===== config.mk =====
export PLATFORM = asap7
export DESIGN_NAME = uart_word_loader_flat
export DESIGN_NICKNAME = d
export VERILOG_FILES = /design/src/rtl/uart_word_loader_pkg.sv /design/src/rtl/uart_word_loader_if.sv /design/src/rtl/uart_word_loader_rx_byte.sv /design/src/rtl/uart_word_loader.sv /design/src/flat_wrapper.sv
export SDC_FILE = /design/constraint.sdc
export NUM_CORES = 1
export LEC_CHECK = 0
export BUFFER_PORTS_ARGS = -buffer_cell BUFx4_ASAP7_75t_R
export CAP_MARGIN = 40
export CORE_ASPECT_RATIO = 1.2
export CORE_MARGIN = 1
export CORE_UTILIZATION = 37
export CORNER = WC
export CTS_CLUSTER_SIZE = 8
export DETAILED_ROUTE_END_ITERATION = 10
export SLEW_MARGIN = 5
export SYNTH_ARGS = -nofsm -noshare
export SYNTH_HDL_FRONTEND = slang
export SYNTH_SLANG_ARGS = --single-unit

===== constraint.sdc =====
# times in ps, capacitances in fF
create_clock -name CLK -period 560 [get_ports CLK]
set_input_delay 56 -clock CLK [delete_from_list [all_inputs] [get_ports CLK]]
set_output_delay 56 -clock CLK [all_outputs]
set_load 3 [all_outputs]

===== src/rtl/uart_word_loader_pkg.sv =====
// Shared types and constants for the UART word loader.
// Holds the receiver state enum and byte/frame widths.
package uart_loader_pkg;

    localparam int UART_DATA_BITS = 8;
    localparam int BYTE_W         = 8;

    typedef enum logic [2:0] {
        RX_IDLE,
        RX_START,
        RX_DATA,
        RX_PAR,
        RX_STOP
    } rx_state_e;

endpackage


===== src/rtl/uart_word_loader_if.sv =====
// Word write bus from the loader to the CPU memories.
// WE strobe, WSEL memory select, WADDR word address, WDATA word.
interface uart_word_loader_if #(
    parameter int ADDR_W = 14,
    parameter int WORD_W = 32
);

    logic              WE;
    logic              WSEL;
    logic [ADDR_W-1:0] WADDR;
    logic [WORD_W-1:0] WDATA;

    modport master (output WE, WSEL, WADDR, WDATA);
    modport slave  (input  WE, WSEL, WADDR, WDATA);

endinterface


===== src/rtl/uart_word_loader_rx_byte.sv =====
// UART byte receiver: 2-flop synchronizer, frame FSM, baud counter.
// Ports: clk, rst_n (sync, active low), rx in; byte_valid/data/err/busy out.
// Optional even parity bit when UART_LOADER_PARITY_EN is defined.
module uart_rx_byte
    import uart_loader_pkg::*;
#(
    parameter int CLKS_PER_BIT = 2604
) (
    input  logic              clk,
    input  logic              rst_n,
    input  logic              rx,
    output logic              byte_valid,
    output logic [BYTE_W-1:0] data,
    output logic              err,
    output logic              busy
);

    localparam int CW = $clog2(CLKS_PER_BIT);
    localparam logic [CW-1:0] HALF = CW'(CLKS_PER_BIT / 2 - 1);
    localparam logic [CW-1:0] FULL = CW'(CLKS_PER_BIT - 1);

    logic              sync1;
    logic              rx_s;
    rx_state_e         state, state_n;
    logic [CW-1:0]     cnt, cnt_n;
    logic [2:0]        bit_idx, bit_n;
    logic [BYTE_W-1:0] shreg, sh_n;
    logic              tick;
`ifdef UART_LOADER_PARITY_EN
    logic              par_ok, par_n;
`endif

    assign tick = (cnt == '0);
    assign data = shreg;
    assign busy = (state != RX_IDLE);

    always_ff @(posedge clk) begin
        if (!rst_n) begin
            sync1   <= 1'b1;
            rx_s    <= 1'b1;
            state   <= RX_IDLE;
            cnt     <= '0;
            bit_idx <= '0;
            shreg   <= '0;
`ifdef UART_LOADER_PARITY_EN
            par_ok  <= 1'b0;
`endif
        end else begin
            sync1   <= rx;
            rx_s    <= sync1;
            state   <= state_n;
            cnt     <= cnt_n;
            bit_idx <= bit_n;
            shreg   <= sh_n;
`ifdef UART_LOADER_PARITY_EN
            par_ok  <= par_n;
`endif
        end
    end

    always_comb begin
        state_n    = state;
        cnt_n      = cnt;
        bit_n      = bit_idx;
        sh_n       = shreg;
        byte_valid = 1'b0;
        err        = 1'b0;
`ifdef UART_LOADER_PARITY_EN
        par_n      = par_ok;
`endif
        unique case (state)
            RX_IDLE: begin
                if (!rx_s) begin
                    state_n = RX_START;
                    cnt_n   = HALF;
                end
            end
            RX_START: begin
                if (!tick) begin
                    cnt_n = cnt - 1'b1;
                end else if (rx_s) begin
                    // start bit gone by mid-bit: treat as noise
                    state_n = RX_IDLE;
                end else begin
                    state_n = RX_DATA;
                    cnt_n   = FULL;
                    bit_n   = '0;
                end
            end
            RX_DATA: begin
                if (!tick) begin
                    cnt_n = cnt - 1'b1;
                end else begin
                    sh_n  = {rx_s, shreg[BYTE_W-1:1]};
                    cnt_n = FULL;
                    bit_n = bit_idx + 1'b1;
                    if (bit_idx == 3'(UART_DATA_BITS - 1)) begin
`ifdef UART_LOADER_PARITY_EN
                        state_n = RX_PAR;
`else
                        state_n = RX_STOP;
`endif
                    end
                end
            end
`ifdef UART_LOADER_PARITY_EN
            RX_PAR: begin
                if (!tick) begin
                    cnt_n = cnt - 1'b1;
                end else begin
                    par_n   = (rx_s == ^shreg);
                    cnt_n   = FULL;
                    state_n = RX_STOP;
                end
            end
`endif
            RX_STOP: begin
                if (!tick) begin
                    cnt_n = cnt - 1'b1;
                end else begin
                    state_n = RX_IDLE;
`ifdef UART_LOADER_PARITY_EN
                    if (rx_s && par_ok) byte_valid = 1'b1;
                    else                err        = 1'b1;
`else
                    if (rx_s) byte_valid = 1'b1;
                    else      err        = 1'b1;
`endif
                end
            end
            default: state_n = RX_IDLE;
        endcase
    end

endmodule


===== src/rtl/uart_word_loader.sv =====
// UART loader: packs bytes MSB-first into words, data memory before DELIM.
// Ports: CLK, INITIALIZE_N, UART_RX in; wr bus, FRAME_ERR, BUSY out.
// Define UART_LOADER_PARITY_EN for 11-bit frames with even parity.
module uart_word_loader
    import uart_loader_pkg::*;
#(
    parameter int CLKS_PER_BIT = 2604,
    parameter int WORD_BYTES   = 4,
    parameter int ADDR_W       = 14,
    parameter logic [8*WORD_BYTES-1:0] DELIM = '1
) (
    input  logic               CLK,
    input  logic               INITIALIZE_N,
    input  logic               UART_RX,
    uart_word_loader_if.master wr,
    output logic               FRAME_ERR,
    output logic               BUSY
);

    localparam int WORD_W = 8 * WORD_BYTES;

    logic              byte_valid;
    logic [BYTE_W-1:0] rx_data;
    logic              rx_err;
    logic [3:0]        byte_cnt;
    logic [WORD_W-1:0] word_next;
    logic [ADDR_W-1:0] addr;
    logic              we;
    logic              wsel;
    logic [ADDR_W-1:0] waddr;
    logic [WORD_W-1:0] wdata;
    logic              frame_err;

    uart_rx_byte #(
        .CLKS_PER_BIT(CLKS_PER_BIT)
    ) u_rx (
        .clk       (CLK),
        .rst_n     (INITIALIZE_N),
        .rx        (UART_RX),
        .byte_valid(byte_valid),
        .data      (rx_data),
        .err       (rx_err),
        .busy      (BUSY)
    );

    // Only the earlier bytes of a word need storing; the last one
    // arrives straight from the receiver.
    generate
        if (WORD_BYTES == 1) begin : g_one
            assign word_next = rx_data;
        end else begin : g_multi
            logic [WORD_W-BYTE_W-1:0] part;
            always_ff @(posedge CLK) begin
                if (!INITIALIZE_N)  part <= '0;
                else if (byte_valid) part <= word_next[WORD_W-BYTE_W-1:0];
            end
            assign word_next = {part, rx_data};
        end
    endgenerate

    always_ff @(posedge CLK) begin
        if (!INITIALIZE_N) begin
            byte_cnt  <= '0;
            addr      <= '0;
            we        <= 1'b0;
            wsel      <= 1'b0;
            waddr     <= '0;
            wdata     <= '0;
            frame_err <= 1'b0;
        end else begin
            we        <= 1'b0;
            frame_err <= rx_err;
            if (rx_err) begin
                byte_cnt <= '0;
            end else if (byte_valid) begin
                if (byte_cnt == 4'(WORD_BYTES - 1)) begin
                    byte_cnt <= '0;
                    if (!wsel && word_next == DELIM) begin
                        wsel <= 1'b1;
                        addr <= '0;
                    end else begin
                        we    <= 1'b1;
                        waddr <= addr;
                        wdata <= word_next;
                        addr  <= addr + 1'b1;
                    end
                end else begin
                    byte_cnt <= byte_cnt + 1'b1;
                end
            end
        end
    end

    assign wr.WE     = we;
    assign wr.WSEL   = wsel;
    assign wr.WADDR  = waddr;
    assign wr.WDATA  = wdata;
    assign FRAME_ERR = frame_err;

endmodule

===== src/flat_wrapper.sv =====
// flat-port wrapper written by rule: the top's interface ports become plain ports
module uart_word_loader_flat import uart_loader_pkg::*;
#(
    parameter int CLKS_PER_BIT = 2604,
    parameter int WORD_BYTES   = 4,
    parameter int ADDR_W       = 14,
    parameter logic [8*WORD_BYTES-1:0] DELIM = '1
)
  (CLK, INITIALIZE_N, UART_RX, FRAME_ERR, BUSY, wr_WE, wr_WSEL, wr_WADDR, wr_WDATA);
  uart_word_loader_if #(.ADDR_W(ADDR_W)) wr_i ();
  input  logic CLK;
  input  logic INITIALIZE_N;
  input  logic UART_RX;
  output logic FRAME_ERR;
  output logic BUSY;
  output wire logic [$bits(wr_i.WE)-1:0] wr_WE;
  output wire logic [$bits(wr_i.WSEL)-1:0] wr_WSEL;
  output wire logic [$bits(wr_i.WADDR)-1:0] wr_WADDR;
  output wire logic [$bits(wr_i.WDATA)-1:0] wr_WDATA;
  assign wr_WE = wr_i.WE;
  assign wr_WSEL = wr_i.WSEL;
  assign wr_WADDR = wr_i.WADDR;
  assign wr_WDATA = wr_i.WDATA;
  uart_word_loader #(.CLKS_PER_BIT(CLKS_PER_BIT), .WORD_BYTES(WORD_BYTES), .ADDR_W(ADDR_W), .DELIM(DELIM)) u_core (.CLK(CLK), .INITIALIZE_N(INITIALIZE_N), .UART_RX(UART_RX), .wr(wr_i), .FRAME_ERR(FRAME_ERR), .BUSY(BUSY));
endmodule

; ---- Yosys cells after proc, flatten, opt, wreduce, memory -nomap -nowiden
; Index checks and enable logic that the tools add are counted.
[word_totals]
regBits = 119
wordCells = 79
input_bits = 3
output_inout_bits = 50
[op_classes]
n_eq_ne = 14
bitwise_logic = 5
n_mux = 26
n_reduce_logical = 16
addsub = 4
[op_table]
columns = operator, count
row1 = 12-bit 2-to-1 mux, 5
row2 = 12-bit one-hot mux with 4 select lines, 1
row3 = "32-bit == test, second input constant", 1
row4 = 3-bit 2-to-1 mux, 8
row5 = 4-bit AND reduction, 4
row6 = "14-bit by 1-bit adder with 14-bit output, second input constant", 1
row7 = 14-bit 2-to-1 mux, 1
row8 = "2-bit inequality test, second input constant", 7
row9 = 12-bit zero test, 1
row10 = 3-bit one-hot mux with 4 select lines, 1
row11 = "12-bit by 1-bit subtractor with 12-bit output, second input constant", 1
row12 = 1-bit 2-to-1 mux, 7
row13 = "3-bit == test, second input constant", 2
row14 = 3-bit one-hot mux with 2 select lines, 1
row15 = 1-bit inverter, 5
row16 = 5-bit AND reduction, 1
row17 = "4-bit by 1-bit adder with 4-bit output, second input constant", 1
row18 = "4-bit by 2-bit == test with 1-bit output, second input constant", 1
row19 = 4-bit 2-to-1 mux, 1
row20 = 4-bit nonzero test, 1
row21 = 4-bit OR reduction, 1
row22 = "3-bit by 1-bit adder with 3-bit output, second input constant", 1
row23 = "3-bit by 1-bit == test with 1-bit output, second input constant", 1
row24 = "3-bit by 2-bit == test with 1-bit output, second input constant", 1
row25 = other kinds (10), 10

; ---- Logic depth before layout (Yosys ltp)
; Gate-level depths: netlist of run 1.
[depth]
word_depth = 5
ltp_mapped = 9
mapped_depth_nobuf = 5

; ---- Hierarchy
; From an unflattened synthesis of run 1, not the netlist that was laid out.
[hier_totals]
hier_cells = 666
hier_area_um2 = 84.243
[modules_own_cells]
columns = module, cells_each, area_per_inst_um2, seq_area_each_um2, instances
row1 = uart_word_loader, 469, 59.078, 26.536, 1
row2 = uart_rx_byte, 197, 25.165, 8.165, 1

; ---- Worst setup path after synthesis of run 1
; OpenSTA, ideal clock, no wires.
[synth_path]
kind = reg-to-reg
from = register u_core.u_rx.cnt[9]
to = register u_core.wsel (netlist: u_core.wr.WSEL)
slack_ps = 86.4
required_ps = 530.1
synth_period_minus_slack_ps = 473.6
setup_time_ps = 29.9
arrival_time_ps = 443.7
n_path_buf = 2
stages_incl_launch_ff = 8
path_cell_list = DFFHQNx1 AND4x1 NAND3x1 BUFx3 OR5x1 BUFx2 OR3x1 AOI21x1
[synth_between]
elab_chain_len = 5
elab_cells_between_ends = 7
cone_classes = 4 x mux / 1 x bitwise / 2 x reduce/logical
[synth_rtl]
columns = element, line
row1 = from (decl), uart_word_loader_rx_byte.sv:25  ; logic [CW-1:0] cnt, cnt_n;
row2 = from (signal assigned), uart_word_loader_rx_byte.sv:52  ; cnt <= cnt_n;
row3 = 12-bit zero test *, uart_word_loader_rx_byte.sv:33  ; assign tick = (cnt == '0);
row4 = 1-bit 2-to-1 mux, uart_word_loader_rx_byte.sv:118  ; if (!tick) begin
row5 = 1-bit 2-to-1 mux, uart_word_loader_rx_byte.sv:71  ; unique case (state)
row6 = 1-bit inverter (no line), -
row7 = 4-bit AND reduction (no line) *, -
row8 = to (signal assigned), uart_word_loader.sv:66  ; wsel <= 1'b0;
row9 = to (signal assigned), uart_word_loader.sv:79  ; wsel <= 1'b1;
row10 = to (decl), uart_word_loader.sv:29  ; logic wsel;
; Mark *: on every way between the ends. The rest lies on a longest branch, timed or not.
; A chain may end at the register's enable or synchronous reset.

; ---- Final worst setup path of run 1
[layout_path]
from = register u_core.u_rx.cnt[0]
to = register u_core.wdata[1] (netlist: u_core.wr.WDATA[1])
[layout_between]
elab_chain_len = 5
elab_cells_between_ends = 7
cone_classes = 4 x mux / 1 x bitwise / 2 x reduce/logical
[layout_rtl]
columns = element, line
row1 = 12-bit zero test *, uart_word_loader_rx_byte.sv:33
row2 = 1-bit 2-to-1 mux, uart_word_loader_rx_byte.sv:118
row3 = 1-bit 2-to-1 mux, uart_word_loader_rx_byte.sv:71
row4 = 1-bit inverter (no line), -
row5 = 4-bit AND reduction (no line) *, -
row6 = to (signal assigned), uart_word_loader.sv:84  ; wdata <= word_next;
row7 = to (decl), uart_word_loader.sv:31  ; logic [WORD_W-1:0] wdata;
; Marks and branches as above.

==> flow_metrics.tcl, run 1 <==
set metrics [dict create \
    die_w_um 16.22 \
    synth_comb_area_leader "compound AO/OA/AOI/OAI gates" \
    syn_inst 698 \
    path_cells "AND4x1 -> AND4x2 -> AND5x2 -> BUFx2 -> OA211x2 -> AOI211x1" \
    grt_pass1_vias 5686 \
    crit_path_end_kind "register" \
    setup_viol 0 \
    grt_overflow_total 0 \
    dp_cells 793 \
    critPathLaunch "u_core.u_rx.cnt[0]" \
    ys_dominant_reg_cell "DFFHQNx1" \
    cap_violations 0 \
    power_mw 0.4924 \
    drc 0 \
    ir_worst_vdd_mv 1.429 \
    grt_max_degree 42 \
    seq_area_frac_synth_pct 38.63 \
    synth-seq-cells 119 \
    cp_slowest_cell "DFFHQNx1" \
    final_cell_count_no_fill 828 \
    seqPwrFrac_pct 41.5 \
    cts.clk_slew.worst_paths_ps 23 \
    layout-drive-gt1-share_pct 34.09 \
    powerDensity_nw_per_um2 4975 \
    period_share_pct 92.53 \
    p_int_mw 0.3663 \
    slew_headroom_pct 47.58 \
    clkLatencyLatePin_ps 124 \
    core_area_um2 236.8 \
    syn_nets 701 \
    routabilityCongestion 0.5431 \
    cts_setup_buffers 0 \
    cts.sinks 119 \
    p_clk_share_pct 49.9 \
    fmax_mhz 1930 \
    drt-total-wl_mm 1.726 \
    tightest_slew_ps 167.8 \
    cp-start-kind "register" \
    cts_tree "done" \
    cp_max_fo 31 \
    nNetsFinal 694 \
    antenna_cells 0 \
    mostFrequentLayoutCell "DFFHQNx1" \
    n_fill_cell 1146 \
    layout_common_cells "DFFHQNx1 (119), INVx1 (104), OA211x2 (91)" \
    ios 53 \
    avgSynthCellArea_um2 0.1287 \
    outcome "finished, final reports clean" \
    rr_startpoint "u_core.u_rx.cnt[0]" \
    combPwrFrac_pct 8.6 \
    rsz0062_at_grt "no" \
    worstPathArrival_ps 625 \
    die_h_um 19.07 \
    drtPass1Iterations 4 \
    power.leakage_nw 1420 \
    async_flop_share_pct 0 \
    swShare_pct 25.32 \
    num_rows 62 \
    ant_nets 0 \
    yosys.area_share.simple_pct 17.59 \
    finalSetupTns_ps 0 \
    gr-usage-all-layers_pct 6.827 \
    min_from "INITIALIZE_N" \
    grt_pass1_wl_mm 2.771 \
    io_buffers 52 \
    numCtsBuffers 17 \
    hold_viol 0 \
    slew_viol_final 0 \
    critPathKind "register to register" \
    yosys.area_share.adder_pct 0 \
    synth_compound_area_share_pct 29.54 \
    critPathRequiredTime_ps 667 \
    cts_buffer_depth 2 \
    hold_path_class "input pin to register" \
    via_count 6117 \
    drtIter0Drc 165 \
    cts_htree_levels 4 \
    dieArea_um2 309.3 \
    viasPerCell 7.388 \
    synth_xor_area_share_pct 0.5356 \
    wire_per_inst_um 2.085 \
    dp_hpwl_mm 1.188 \
    p_switching_mw 0.1247 \
    root_buffer "BUFx4" \
    synthDistinctLibCells 31 \
    skew_ps 7.945 \
    yosysWarnings 1 \
    initial_utilization_pct 37.93 \
    min_period_ps 518.2 \
    synthesis.area_um2 89.83 \
    slowest_delay_ps 98 \
    syn_to_final_growth_pct 10.19 \
]
final timing paths:
path / to / cells after the start / slack (ps)
min reg2reg: u_core.u_rx.rx_s / 1 / 68
max reg2reg: u_core.wr.WDATA[1] / 6 / 42
min: u_core.u_rx.rx_s / 3 / 20
max: u_core.wr.WDATA[1] / 6 / 42
cells by family (layout without fill, tap and decap cells):
kind of cell,Yosys count,in the layout
AOI/OAI and AO/OA,202,202
DFF,119,119
xor gates and xnor gates,3,3
and+or+nand+nor,168,168
buffers and inverters,206,212
power by group through the flow:
stage	Combinational (mW)	Sequential (mW)	Clock, mW
floorplan	0.0389	0.211	0
global placement	0.0419	0.211	0
detailed placement	0.0421	0.211	0
CTS	0.0425	0.204	0.248
global route	0.0448	0.204	0.254
finish	0.0425	0.204	0.245
sequential cells by signal, indices dropped and copies added, names as in the netlist:
signal	count
u_core.u_rx.rx_s	1
u_core.u_rx.cnt	12
u_core.wr.WE	1
u_core.u_rx.sync1	1
u_core.u_rx.data	8
u_core.wr.WDATA	32
u_core.addr	14
u_core.u_rx.state	3
u_core.g_multi.part	24
u_core.FRAME_ERR	1
u_core.wr.WSEL	1
u_core.wr.WADDR	14
u_core.byte_cnt	4
u_core.u_rx.bit_idx	3
cell usage after synthesis (all sizes together) (5+ instances only):
library cell	count	area, µm²
AND2	12	1.050
AND3	29	2.537
AND4	14	1.458
AND5	5	0.7582
AO21	13	1.137
AO221	10	1.458
AO32	11	1.283
AOI21	7	0.8165
AOI211	47	8.223
BUF	101	7.713
DFFHQN	119	34.70
INV	105	4.593
NAND2	21	1.837
NOR2	24	2.100
OA21	12	1.225
OA211	91	10.61
OAI21	5	0.5832
OR2	8	0.6998
OR3	38	3.324
OR4	8	0.8165
OR5	5	0.5832
layout make-up:
type	count	area (µm²)	share of cell area, %
clock buffers	21	4.651	4.699
clock inverters	11	1.385	1.399
inverters	105	4.622	4.669
multi-input cells	373	42.82	43.26
flip-flops and latches	119	34.70	35.06
well taps	124	3.616	3.653
repair buffers	75	7.188	7.262
through the flow:
stage	setup WS (ps)	area (µm²)	util (%)	hold slack, ps
CTS	47.81	98.91	41.76	2.624
floorplan	86.43	89.83	-	67.36
detailed placement	57.78	92.73	39.15	69.57
global placement	65.29	92.73	39.15	70.00
finish	41.84	98.98	41.79	19.95
global route	26.60	98.98	41.79	18.60
critical path: cells and delay by family (launching register included):
kind / cells / cell delay [ps]
and+or+nand+nor: 3 / 241
DFF: 1 / 98
buffers and inverters: 1 / 77
AOI/OAI and AO/OA: 2 / 75
layer usage:
layer,wire [µm],GRT usage (%),up-vias,part of all wire (%)
M1,-,-,2423,-
M2,669,15.00,3364,39
M3,899,14.12,288,52
M4,116,1.947,42,6.7
M5,41,2.068,0,2.4
M6,0,0,0,0
M7,0,0,-,0
timing repair:
item / in CTS / in global routing
endpoints found under the setup margin: 0 / 0
resized for setup: 0 / 0
hold endpoints to repair: 2 / 1
hold buffers: 2 / 1
(Power assumes the default switching activity.)
==> inputs of run 2 (changes only) <==
Settings changed: SETUP_SLACK_MARGIN from default to 50.0.
==> run 2 against run 1 <==
Critical path depth unchanged. Hold slack got worse by 0.13 ps. Non-clock buffer count unchanged.
==> flow_metrics.tcl, run 2 (synthesis results as in run 1) <==
set metrics [dict create \
    outcome "finished, final reports clean" \
    routabilityCongestion 0.5431 \
    power_mw 0.4924 \
    root_buffer "BUFx4" \
    p_clk_share_pct 49.8 \
    num_rows 62 \
    die_h_um 19.07 \
    worstPathArrival_ps 609 \
    numCtsBuffers 17 \
    rsz0062_at_grt "no" \
    setup_slack_ps 60.05 \
    grt_pass1_wl_mm 2.771 \
    critPathRequiredTime_ps 669 \
    holdWs_ps 19.82 \
    nNetsFinal 694 \
    pre_cts_slack_ps 57.78 \
    slew_viol_final 0 \
    period_share_pct 89.28 \
    p_int_mw 0.3664 \
    largest_register_ffs 32 \
    viasPerCell 7.378 \
    dieArea_um2 309.3 \
    slew_headroom_pct 47.12 \
    via_count 6109 \
    min_period_ps 500.0 \
    cts_tree "done" \
    setup_viol 0 \
    mostFrequentLayoutCell "DFFHQNx1" \
    cts_setup_buffers 0 \
    initial_utilization_pct 37.93 \
    ant_nets 0 \
    dp_hpwl_mm 1.188 \
    combPwrFrac_pct 8.7 \
    skew_ps 7.949 \
    cts_buffer_depth 2 \
    layout-drive-gt1-share_pct 34.23 \
    rr_endpoint "u_core.wr.WDATA[16]" \
    seqPwrFrac_pct 41.5 \
    ios 53 \
    critPathKind "register to register" \
    core_area_um2 236.8 \
    drtPass1Iterations 4 \
    swShare_pct 25.29 \
    power.leakage_nw 1423 \
    cp_max_fo 33 \
    wire_per_inst_um 2.082 \
    syn_to_final_growth_pct 10.24 \
    grt_max_degree 42 \
    finalSetupTns_ps 0 \
    drc 0 \
    drt-total-wl_mm 1.724 \
    cp-endpoint "u_core.wr.WDATA[16]" \
    cap_violations 0 \
    p_switching_mw 0.1245 \
    crit_path_end_kind "register" \
    cp-start-kind "register" \
    die_w_um 16.22 \
    hold_viol 0 \
    hold_path_class "input pin to register" \
    critPathLaunch "u_core.g_multi.part[17]" \
    rr_startpoint "u_core.g_multi.part[17]" \
    cts.clk_slew.worst_paths_ps 23 \
    drtIter0Drc 158 \
    powerDensity_nw_per_um2 4972 \
    grt_pass1_vias 5686 \
    ir_worst_vdd_mv 1.428 \
    cts.sinks 119 \
    cts_htree_levels 4 \
    layout_common_cells "DFFHQNx1 (119), INVx1 (104), OA211x2 (91)" \
    reg2reg_depth 6 \
    grt_overflow_total 0 \
    n_fill_cell 1147 \
    io_buffers 52 \
    multiInputGateArea_um2 42.84 \
    gr-usage-all-layers_pct 6.827 \
    tightest_slew_ps 169.2 \
    fmax_mhz 2000 \
    clkLatencyLatePin_ps 124 \
    regArea_um2 34.70 \
    regToRegSetupSlack_ps 60 \
    antenna_cells 0 \
]
==> run 2: repair_timing <==
action | CTS | global route
gates resized for setup | 1 | 2
hold endpoints to repair | 2 | 1
hold buffers | 2 | 1
setup endpoints to repair | 8 | 19
==> run 2: critical path, cell delays in order (launching register included) <==
cell and delay, ps:
DFFHQNx1 92, OR4x1 63, OR5x1 87, OR2x2 72, OAI21x1 48, BUFx6f 70, AOI211x1 47
==> run 2: per-layer routing <==
metal | global-route usage [%] | up-vias | routed length [µm]
M3 | 14.12 | 283 | 897
M1 | - | 2423 | -
M7 | 0 | - | 0
M2 | 15.00 | 3361 | 670
M5 | 2.068 | 0 | 41
M6 | 0 | 0 | 0
M4 | 1.947 | 42 | 115
==> run 2: worst min path at each step <==
stage                        endpoint  cells after the start               from  slack, ps
floorplan            u_core.u_rx.rx_s                      1  u_core.u_rx.sync1         67
global placement     u_core.u_rx.rx_s                      1  u_core.u_rx.sync1         70
detailed placement   u_core.u_rx.rx_s                      1  u_core.u_rx.sync1         70
CTS                 u_core.u_rx.sync1                      3            UART_RX          3
global route         u_core.u_rx.rx_s                      3       INITIALIZE_N         19
finish               u_core.u_rx.rx_s                      3       INITIALIZE_N         20
==> run 2: power groups by stage <==
| stage | Clock, mW | Sequential [mW] | Combinational, mW |
|---|---|---|---|
| global route | 0.254 | 0.204 | 0.0450 |
| floorplan | 0 | 0.211 | 0.0389 |
| finish | 0.245 | 0.204 | 0.0426 |
| detailed placement | 0 | 0.211 | 0.0421 |
| global placement | 0 | 0.211 | 0.0419 |
| CTS | 0.248 | 0.204 | 0.0425 |
==> run 2: final cells by class <==
cell class / count / area share (%)
Multi-Input combinational cell: 373 / 43.26
Clock inverter: 11 / 1.399
Clock buffer: 21 / 4.697
Tap cell: 124 / 3.651
Inverter: 105 / 4.667
Timing Repair Buffer: 75 / 7.288
Sequential cell: 119 / 35.04
==> run 2: metrics by stage <==
step	cell area [µm²]	instances	utilization [%]
global route	99.03	828	41.81
global placement	92.73	793	39.15
detailed placement	92.73	793	39.15
floorplan	89.83	698	-
finish	99.03	828	41.81
CTS	98.93	827	41.77
==> inputs of run 3 (changes only) <==
Settings changed: SYNTH_HIERARCHICAL from default to 1, SYNTH_MINIMUM_KEEP_SIZE from default to 0.
==> run 3 against run 2 <==
The run now ends with setup timing unresolved. Combinational power shrank 23%. Register-to-register slack worse by 120 ps. Fmax fell by 19%. Global-route usage down 0.28 points. Cell count up 2.1%. Sequential cell count stayed put. Worst setup slack got worse by 120 ps. Final area decreased by 0.84%. Routed wire length shrank 11%. Clock power is 13% higher. Power up 4.1%.
==> flow_metrics.tcl, run 3 <==
set metrics [dict create \
    outcome "finished with violations" \
    violations "setup timing" \
    dieArea_um2 292.3 \
    avgSynthCellArea_um2 0.1265 \
    drtPass1Iterations 4 \
    critPathBufInv 1 \
    cp-start-kind "register" \
    ys_top_cells_by_count "DFFHQNx1 (119), INVx1 (116), BUFx2 (64), OA21x2 (61), OA211x2 (59)" \
    setup_slack_ps -60.08 \
    routabilityCongestion 0.5456 \
    mostFrequentLayoutCell "DFFHQNx1" \
    cts.sinks 119 \
    critPathKind "register to register" \
    cts_tree "done" \
    ant_nets 0 \
    largest_register_ffs 32 \
    synth_top_cell_by_area "DFFHQNx1" \
    rsz0062_at_grt "yes" \
    layout-drive-gt1-share_pct 43.72 \
    holdWs_ps 18.20 \
    yosysTopAreaCellShare_pct 41.19 \
    gr-usage-all-layers_pct 6.545 \
    numCtsBuffers 17 \
    layout_common_cells "DFFHQNx1 (119), INVx1 (116), OA21x2 (62)" \
    yosysMostFrequentCell "DFFHQNx1" \
    tightest_slew_ps 198.4 \
    clkLatencyLatePin_ps 126 \
    drt-total-wl_mm 1.536 \
    skew_ps 11.17 \
    n_fill_cell 1074 \
    grt_pass1_vias 5175 \
    drtIter0Drc 159 \
    cts_htree_levels 4 \
    crit_path_end_kind "register" \
    seq_area_frac_synth_pct 41.19 \
    grt_overflow_total 0 \
    nNetsFinal 715 \
    syn_inst 666 \
    antenna_cells 0 \
    root_buffer "BUFx4" \
    yosysWarnings 34 \
    num_rows 60 \
    cts.clk_slew.worst_paths_ps 22 \
    slew_headroom_pct 38.00 \
    die_w_um 15.77 \
    ys_dominant_reg_cell "DFFHQNx1" \
    cap_violations 0 \
    synth_area_leaders "DFFHQNx1 (41%), OA211x2 (8.2%), OA21x2 (7.4%), INVx1 (6.0%), BUFx2 (5.5%)" \
    syn_nets 669 \
    synth-seq-cells 119 \
    syn_to_final_growth_pct 16.56 \
    power_mw 0.5125 \
    io_buffers 52 \
    regArea_um2 34.70 \
    multiInputGateArea_um2 36.52 \
    via_count 5511 \
    slew_viol_final 0 \
    powerDensity_nw_per_um2 5219 \
    synthDistinctLibCells 38 \
    critPathRequiredTime_ps 664 \
    initial_utilization_pct 37.91 \
    drc 0 \
    min_period_ps 620.1 \
    power.leakage_nw 1549 \
    slowest_delay_ps 96 \
    cts_buffer_depth 2 \
    die_h_um 18.53 \
    hold_path_class "input pin to register" \
    core_area_um2 222.2 \
    ios 53 \
    viasPerCell 6.522 \
    cp_max_fo 4 \
    cp_top_family "simple AND/OR/NAND/NOR gates" \
    setup_viol 55 \
    grt_pass1_wl_mm 2.484 \
    grt_max_degree 45 \
    fmax_mhz 1613 \
    dp_hpwl_mm 1.015 \
    wire_per_inst_um 1.818 \
    cp_slowest_cell "OR5x1" \
    synthesis.area_um2 84.24 \
    path_cells "AND5x2 -> AND4x2 -> AND3x4 -> INVx6 -> OR5x1 -> OR5x1 -> OR5x1 -> XNOR2x2 -> AND2x2" \
    async_flop_share_pct 0 \
    crit_top_cell "OR5x1" \
    hold_viol 0 \
    ir_worst_vdd_mv 1.767 \
    worstPathArrival_ps 724 \
    period_share_pct 110.7 \
]
run 3: per-layer routing:
metal  vias to the layer above  GRT usage (%)  routed length [µm]
M1                        2269              -                   -
M2                        2964          14.48                 635
M3                         232          13.28                 770
M4                          46          1.903                  89
M5                           0          2.300                  41
M6                           0              0                   0
M7                           -              0                   0
run 3: logic make-up (layout without fill, tap and decap cells):
family	count (synthesis)	after routing	synth area share [%]
AO/OA/AOI/OAI	181	182	24.33
XOR/XNOR	5	5	0.9519
AND/OR/NAND/NOR	149	153	16.94
buffers and inverters	212	266	16.58
flip-flops	119	119	41.19
run 3: path summary, 6_finish.rpt:
| check | start | endpoint | slack [ps] | depth (start not counted) |
|---|---|---|---|---|
| max | u_core/u_rx/cnt[3] | u_core/addr[12] | -60 | 9 |
| min | INITIALIZE_N | u_core/u_rx/rx_s | 18 | 3 |
| max reg2reg | u_core/u_rx/cnt[3] | u_core/addr[12] | -60 | 9 |
| min reg2reg | u_core/u_rx/sync1 | u_core/u_rx/rx_s | 68 | 1 |
run 3: what timing repair did:
item / 4_1_cts / 5_1_grt
pin swaps: 10 / 6
endpoints found under the hold margin: 2 / 1
endpoints found under the setup margin: 64 / 77
setup buffers: 14 / 4
hold buffers: 2 / 1
gates resized for setup: 37 / 7
gates cloned: 9 / 0
run 3: cell type report:
type | count | share of cell area, %
clock buffer | 25 | 6.192
clock inverter | 7 | 0.6978
sequential | 119 | 35.34
inverter | 117 | 5.286
multi-input combinational | 340 | 37.19
tap | 120 | 3.563
timing repair buffer | 117 | 11.73
run 3: where the power goes:
part / internal [mW] / switching [mW] / total (mW)
Combinational: 0.0142 / 0.0173 / 0.0326
Sequential: 0.201 / 0.000772 / 0.202
Clock: 0.189 / 0.0896 / 0.278
Total: 0.403 / 0.108 / 0.513
run 3: metrics by stage:
stage	setup slack, ps	area, µm²	TNS, ps	utilization, %	std cells
2_1_floorplan	-174.1	85.19	-4106	-	666
3_3_place_gp	-88.39	87.38	-4189	39.32	783
3_5_place_dp	-97.59	87.38	-4638	39.32	783
4_1_cts	-59.88	97.58	-1295	43.92	840
5_1_grt	-65.67	98.20	-2281	44.19	845
6_report	-60.08	98.20	-1525	44.19	845
run 3: tightest hold or removal path, stage by stage:
cell and delay [ps]:
BUFx2 19, BUFx4 63, NAND2x1 21
